`config.mk`:
```
export PLATFORM = asap7
export DESIGN_NAME = mm_result_drain
export DESIGN_NICKNAME = d
export VERILOG_FILES = /design/src/rtl/mm_pkg.sv /design/src/rtl/mm_result_bank.sv /design/src/rtl/mm_result_drain.sv
export SDC_FILE = /design/constraint.sdc
export NUM_CORES = 1
export LEC_CHECK = 0
export ABC_CLOCK_PERIOD_IN_PS = 259
export BUFFER_PORTS_ARGS = -buffer_cell BUFx4_ASAP7_75t_R
export CORE_ASPECT_RATIO = 0.8
export CORE_UTILIZATION = 62
export CORNER = BC
export DETAILED_ROUTE_END_ITERATION = 8
export MAX_ROUTING_LAYER = M5
export PLACE_DENSITY_LB_ADDON = 0.1
export SLEW_MARGIN = 10
export SYNTH_ARGS = -nofsm -noshare
export SYNTH_HDL_FRONTEND = slang
export SYNTH_SLANG_ARGS = --single-unit
```
`constraint.sdc`:
```
# times in ps, capacitances in fF
create_clock -name clk -period 259 [get_ports clk]
set_input_delay 51.8 -clock clk [delete_from_list [all_inputs] [get_ports clk]]
set_output_delay 51.8 -clock clk [all_outputs]
set_load 1 [all_outputs]
```
`src/rtl/mm_pkg.sv`:
```
// Shared definitions for the matrix-multiply datapath: sequencer states and
// default result geometry used by both the load controller and the drain.
package mm_pkg;

    localparam int RES_W_DEFAULT     = 16;
    localparam int N_RESULTS_DEFAULT = 9;

    typedef enum logic [1:0] {
        ST_IDLE,
        ST_CAPTURE,
        ST_DRAIN,
        ST_CLEAR
    } mm_state_t;

endpackage

```
`src/rtl/mm_result_bank.sv`:
```
// Result bank: N_RESULTS words written one at a time by index, zeroed as a
// whole by a synchronous clear, read through a combinational mux.
module mm_result_bank
    import mm_pkg::*;
#(
    parameter int   RES_W     = RES_W_DEFAULT,
    parameter int   N_RESULTS = N_RESULTS_DEFAULT,
    localparam int  IDX_W     = $clog2(N_RESULTS)
) (
    input  logic             clk,
    input  logic             reset,
    input  logic             wr_en,
    input  logic [IDX_W-1:0] wr_idx,
    input  logic [RES_W-1:0] wr_data,
    input  logic             clr,
    input  logic [IDX_W-1:0] rd_idx,
    output logic [RES_W-1:0] rd_data
);

    logic [RES_W-1:0] mem [N_RESULTS];

    always_ff @(posedge clk or negedge reset) begin
        if (!reset) begin
            for (int i = 0; i < N_RESULTS; i++) mem[i] <= '0;
        end else if (clr) begin
            for (int i = 0; i < N_RESULTS; i++) mem[i] <= '0;
        end else if (wr_en) begin
            for (int i = 0; i < N_RESULTS; i++) begin
                if (wr_idx == IDX_W'(i)) mem[i] <= wr_data;
            end
        end
    end

    // Out-of-range indices read as zero rather than aliasing a real entry.
    always_comb begin
        rd_data = '0;
        for (int i = 0; i < N_RESULTS; i++) begin
            if (rd_idx == IDX_W'(i)) rd_data = mem[i];
        end
    end

endmodule

```
`src/rtl/mm_result_drain.sv`:
```
// Output-side sequencer: captures a full set of MAC results into the bank,
// streams them out over valid/ready, then clears the bank for the next run.
module mm_result_drain
    import mm_pkg::*;
#(
    parameter int   RES_W     = RES_W_DEFAULT,
    parameter int   N_RESULTS = N_RESULTS_DEFAULT,
    localparam int  IDX_W     = $clog2(N_RESULTS)
) (
    input  logic             clk,
    input  logic             reset,
    input  logic             start,
    input  logic             mac_done,
    input  logic [RES_W-1:0] mac_result,
    input  logic             out_ready,
    output logic             out_valid,
    output logic [RES_W-1:0] out_data,
    output logic             out_last,
    output logic [IDX_W-1:0] final_mux_sel,
    output logic             reg106_ld,
    output logic             output_set,
    output logic             output_clr,
    output logic             mem_clr,
    output logic             busy,
    output logic             overrun
);

    localparam logic [IDX_W-1:0] LAST_IDX = IDX_W'(N_RESULTS - 1);

    mm_state_t        state;
    logic [IDX_W-1:0] wr_idx;
    logic [IDX_W-1:0] rd_idx;

    always_ff @(posedge clk or negedge reset) begin
        if (!reset) begin
            state   <= ST_IDLE;
            wr_idx  <= '0;
            rd_idx  <= '0;
            overrun <= 1'b0;
        end else begin
            case (state)
                ST_IDLE: begin
                    if (start) begin
                        state   <= ST_CAPTURE;
                        wr_idx  <= '0;
                        rd_idx  <= '0;
                        overrun <= 1'b0;
                    end
                end
                ST_CAPTURE: begin
                    if (mac_done) begin
                        if (wr_idx == LAST_IDX) begin
                            state  <= ST_DRAIN;
                            wr_idx <= '0;
                            rd_idx <= '0;
                        end else begin
                            wr_idx <= wr_idx + 1'b1;
                        end
                    end
                end
                ST_DRAIN: begin
                    if (mac_done) overrun <= 1'b1;
                    // out_valid is always high here, so out_ready alone accepts.
                    if (out_ready) begin
                        if (rd_idx == LAST_IDX) begin
                            state  <= ST_CLEAR;
                            rd_idx <= '0;
                        end else begin
                            rd_idx <= rd_idx + 1'b1;
                        end
                    end
                end
                ST_CLEAR: begin
                    if (mac_done) overrun <= 1'b1;
                    state <= ST_IDLE;
                end
                default: state <= ST_IDLE;
            endcase
        end
    end

    assign reg106_ld     = (state == ST_CAPTURE) && mac_done;
    assign out_valid     = (state == ST_DRAIN);
    assign output_set    = (state == ST_DRAIN);
    assign out_last      = (state == ST_DRAIN) && (rd_idx == LAST_IDX);
    assign output_clr    = (state == ST_CLEAR);
    assign mem_clr       = (state == ST_CLEAR);
    assign busy          = (state != ST_IDLE);
    assign final_mux_sel = rd_idx;

    mm_result_bank #(
        .RES_W     (RES_W),
        .N_RESULTS (N_RESULTS)
    ) u_bank (
        .clk     (clk),
        .reset   (reset),
        .wr_en   (reg106_ld),
        .wr_idx  (wr_idx),
        .wr_data (mac_result),
        .clr     (mem_clr),
        .rd_idx  (final_mux_sel),
        .rd_data (out_data)
    );

endmodule

```
==> metrics <==
crit path to=out_data[11]; input/output buffers=48; CTS Sinks=approximately 160; Tmin final=between 300 and 400 ps; Fin. Hold Viols=0; M2 Wirelength=about 1.1 mm; clock buffer count from CTS=17; Cells after Synth=~900; clock root buffer=BUFx4; crit path kind=flop to output pin; crit share post-route=118%; clock skew=4.41 ps; YS warnings=1; CTS tree=built; register area share after synthesis=46.9%; VDD IR max=approximately 12,000 uV; WP data arrival=254 ps; Psw=1560 uW; DIE AREA=roughly 260 um2; fin cells=1,223; Final Cell Area=148 um2; CP Launch Type=flop; DR WL M4=671 um; M3 routed WL=1.54 mm; Worst-path clk slew=14 ps; routability cong.=0.685; final setup slack of the worst path=-46.8 ps; total gr overflow=0; crit-path max FO=8; Seq pwr share=a little under two fifths; Die Width=approximately 18 um; worst reg2reg setup slack=26 ps; n_diodes=0; area delta synth->final=17.7%; placed cell count=1,160; worst-margin pin slew=159 ps; # setup viols final=16; DR WL/cell=2.74 um; uppermost layer routed=M5; vias per inst=around 8.4; Starting Density=63.7%; Worst Hold Class=primary input to flop; wirelength, routed=3.35 mm; worst setup path startpoint=final_mux_sel[0]$_DFFE_PN0P_; status=complete, but fails checks; LEAKAGE=0.0800 uW; #FFs+latches synth=155; Max Cap Violations=0; Max Slew Vio Count=0; Core ar.=197 um2; first-pass GRT wire length=4.99 mm; Internal=about 2800 uW; pre-CTS setup slack=7.01 ps; FMAX=approximately 3300 MHz; Power Dens Cells=29,400 nW/um2; Gate power share=43.5%; Routed Antenna Nets=0; DR iter-0 viols=374; RSZ-0062 raised after global routing=yes; failing checks=negative setup slack; Fin Setup TNS=-704 ps; slew margin rel.=50.5%; clock insertion delay at the later pin of the skew report=64 ps; die extent in y=about 15 um; DR pass1 iterations=4; clock tree buffer depth=2; Worst Reg-to-Reg Cells=4; most common cell after layout, fill and taps aside=INVx1; clock power share=a little under a fifth; Nets=1,139; htree depth=4; Row Count=between 40 and 50; share of layout cells above drive strength 1=27.3%; Netlist Area Pre-Place=125 um2; Worst R2R End=u_bank.mem[59]$_DFFE_PN0P_; drt drc=0; boundary pin count=49; FF-to-FF Start=wr_idx[2]$_DFFE_PN0P_; number of global-route vias before repair=8,538; syn_area_per_cell=0.139 um2; post-synth cell types=44; post-place instance area=137 um2; vias post-DR=between 10,000 and 15,000; most frequent cells in the layout=INVx1 (157), DFFASRHQNx1 (155), TIEHIx1 (155); dpl hpwl=between 2 and 2.5 mm; Sw Ratio=36.0%; Overall Global Routing Usage=20.1%; Worst Setup End Kind=output pin; final design utilization=approximately three quarters; largest net degree at the start of global routing=50; Worst Path Required=between 200 and 250 ps
synthesized netlist by cell type (all sizes together):
| master | count | area [um2] |
|---|---|---|
| OAI22 | 17 | 2.48 |
| DFFASRHQN | 155 | 58.8 |
| AND4 | 17 | 1.76 |
| TIEHI | 1 | 0.0437 |
| AND3 | 78 | 6.82 |
| OR4 | 18 | 1.87 |
| NAND2 | 46 | 4.08 |
| AOI22 | 1 | 0.146 |
| INV | 162 | 7.14 |
| AOI211 | 1 | 0.175 |
| AO222 | 15 | 2.62 |
| AND2 | 36 | 3.27 |
| AO221 | 7 | 1.02 |
| OA21 | 12 | 1.22 |
| AO32 | 17 | 1.98 |
| XNOR2 | 1 | 0.160 |
| AO21 | 88 | 7.99 |
| NOR3 | 2 | 0.452 |
| AOI21 | 2 | 0.233 |
| NOR2 | 9 | 0.904 |
| OR3 | 45 | 3.94 |
| AO211 | 1 | 0.233 |
| AND5 | 21 | 2.80 |
| OAI21 | 18 | 2.10 |
| OA211 | 41 | 4.78 |
| OR5 | 3 | 0.379 |
| OR2 | 1 | 0.0875 |
| AO33 | 6 | 0.875 |
| AO31 | 1 | 0.233 |
| BUF | 77 | 6.71 |
per-layer routing:
layer,GRT usage (%),vias to the layer above
M2,39.2,5468
M1,-,3420
M4,5.11,102
M3,28.8,1227
M7,-,-
M5,3.13,0
M6,-,0
power by group through the flow:
stage          combinational [uW]  clock (uW)  sequential, uW
2_1_floorplan                1540           0            1590
3_3_place_gp                 1800           0            1630
3_5_place_dp                 1820           0            1630
4_1_cts                      1850         834            1610
5_1_grt                      1950         860            1630
6_report                     1890         836            1620
cells by family after synthesis:
group	count (synthesis)	synth area share, %
AOI/OAI and AO/OA	227	20.8
and+or+nand+nor	276	21.0
buffers and inverters	239	11.1
DFF	155	46.9
other	1	0.0349
xor gates and xnor gates	1	0.128
final cells by class:
type | instances | area [um2]
Clock buffer | 19 | 3.67
Clock inverter | 13 | 2.13
Fill cell | 957 | 49.0
Inverter | 162 | 7.19
Multi-Input combinational cell | 506 | 53.4
Sequential cell | 155 | 58.8
Tap cell | 92 | 2.68
Tie cell | 155 | 6.78
Timing Repair Buffer | 120 | 12.8
Timing Repair inverter | 1 | 0.0583
worst max-delay path, cell delays in order, from the launching register on:
cell	delay, ps
DFFASRHQNx1	49
BUFx3	21
INVx4	8
AND3x4	25
BUFx6f	16
AO222x2	32
OR3x1	22
BUFx4f	14
sequential cells by signal (all words and copies together), names as in the netlist:
name           count
overrun            1
u_bank.mem       144
wr_idx             4
final_mux_sel      4
state              2
metrics by stage:
step / hold slack, ps / total power (uW)
6_report: 8.00 / 4340
5_1_grt: 7.50 / 4450
4_1_cts: 0.706 / 4290
3_5_place_dp: 41.3 / 3440
3_3_place_gp: 41.4 / 3430
2_1_floorplan: 34.9 / 3130
worst min-delay path by stage:
stage                                        end  slack (ps)  depth (start not counted)                 from
global placement             overrun$_DFFE_PN0P_          41                          1  overrun$_DFFE_PN0P_
detailed placement           overrun$_DFFE_PN0P_          41                          1  overrun$_DFFE_PN0P_
CTS                    u_bank.mem[0]$_DFFE_PN0P_         0.7                          1                reset
finish               u_bank.mem[121]$_DFFE_PN0P_           8                          3        mac_result[9]
global route         u_bank.mem[121]$_DFFE_PN0P_           7                          3        mac_result[9]
floorplan           final_mux_sel[0]$_DFFE_PN0P_          35                          0                reset
what timing repair did:
item	4_1_cts	5_1_grt
hold endpoints to repair	0	1
hold buffers	0	1
gates cloned	3	3
setup buffers	15	9
pin swaps	26	18
setup endpoints to repair	20	20
gates resized for setup	36	14
Power figures use the tool's default switching activity.
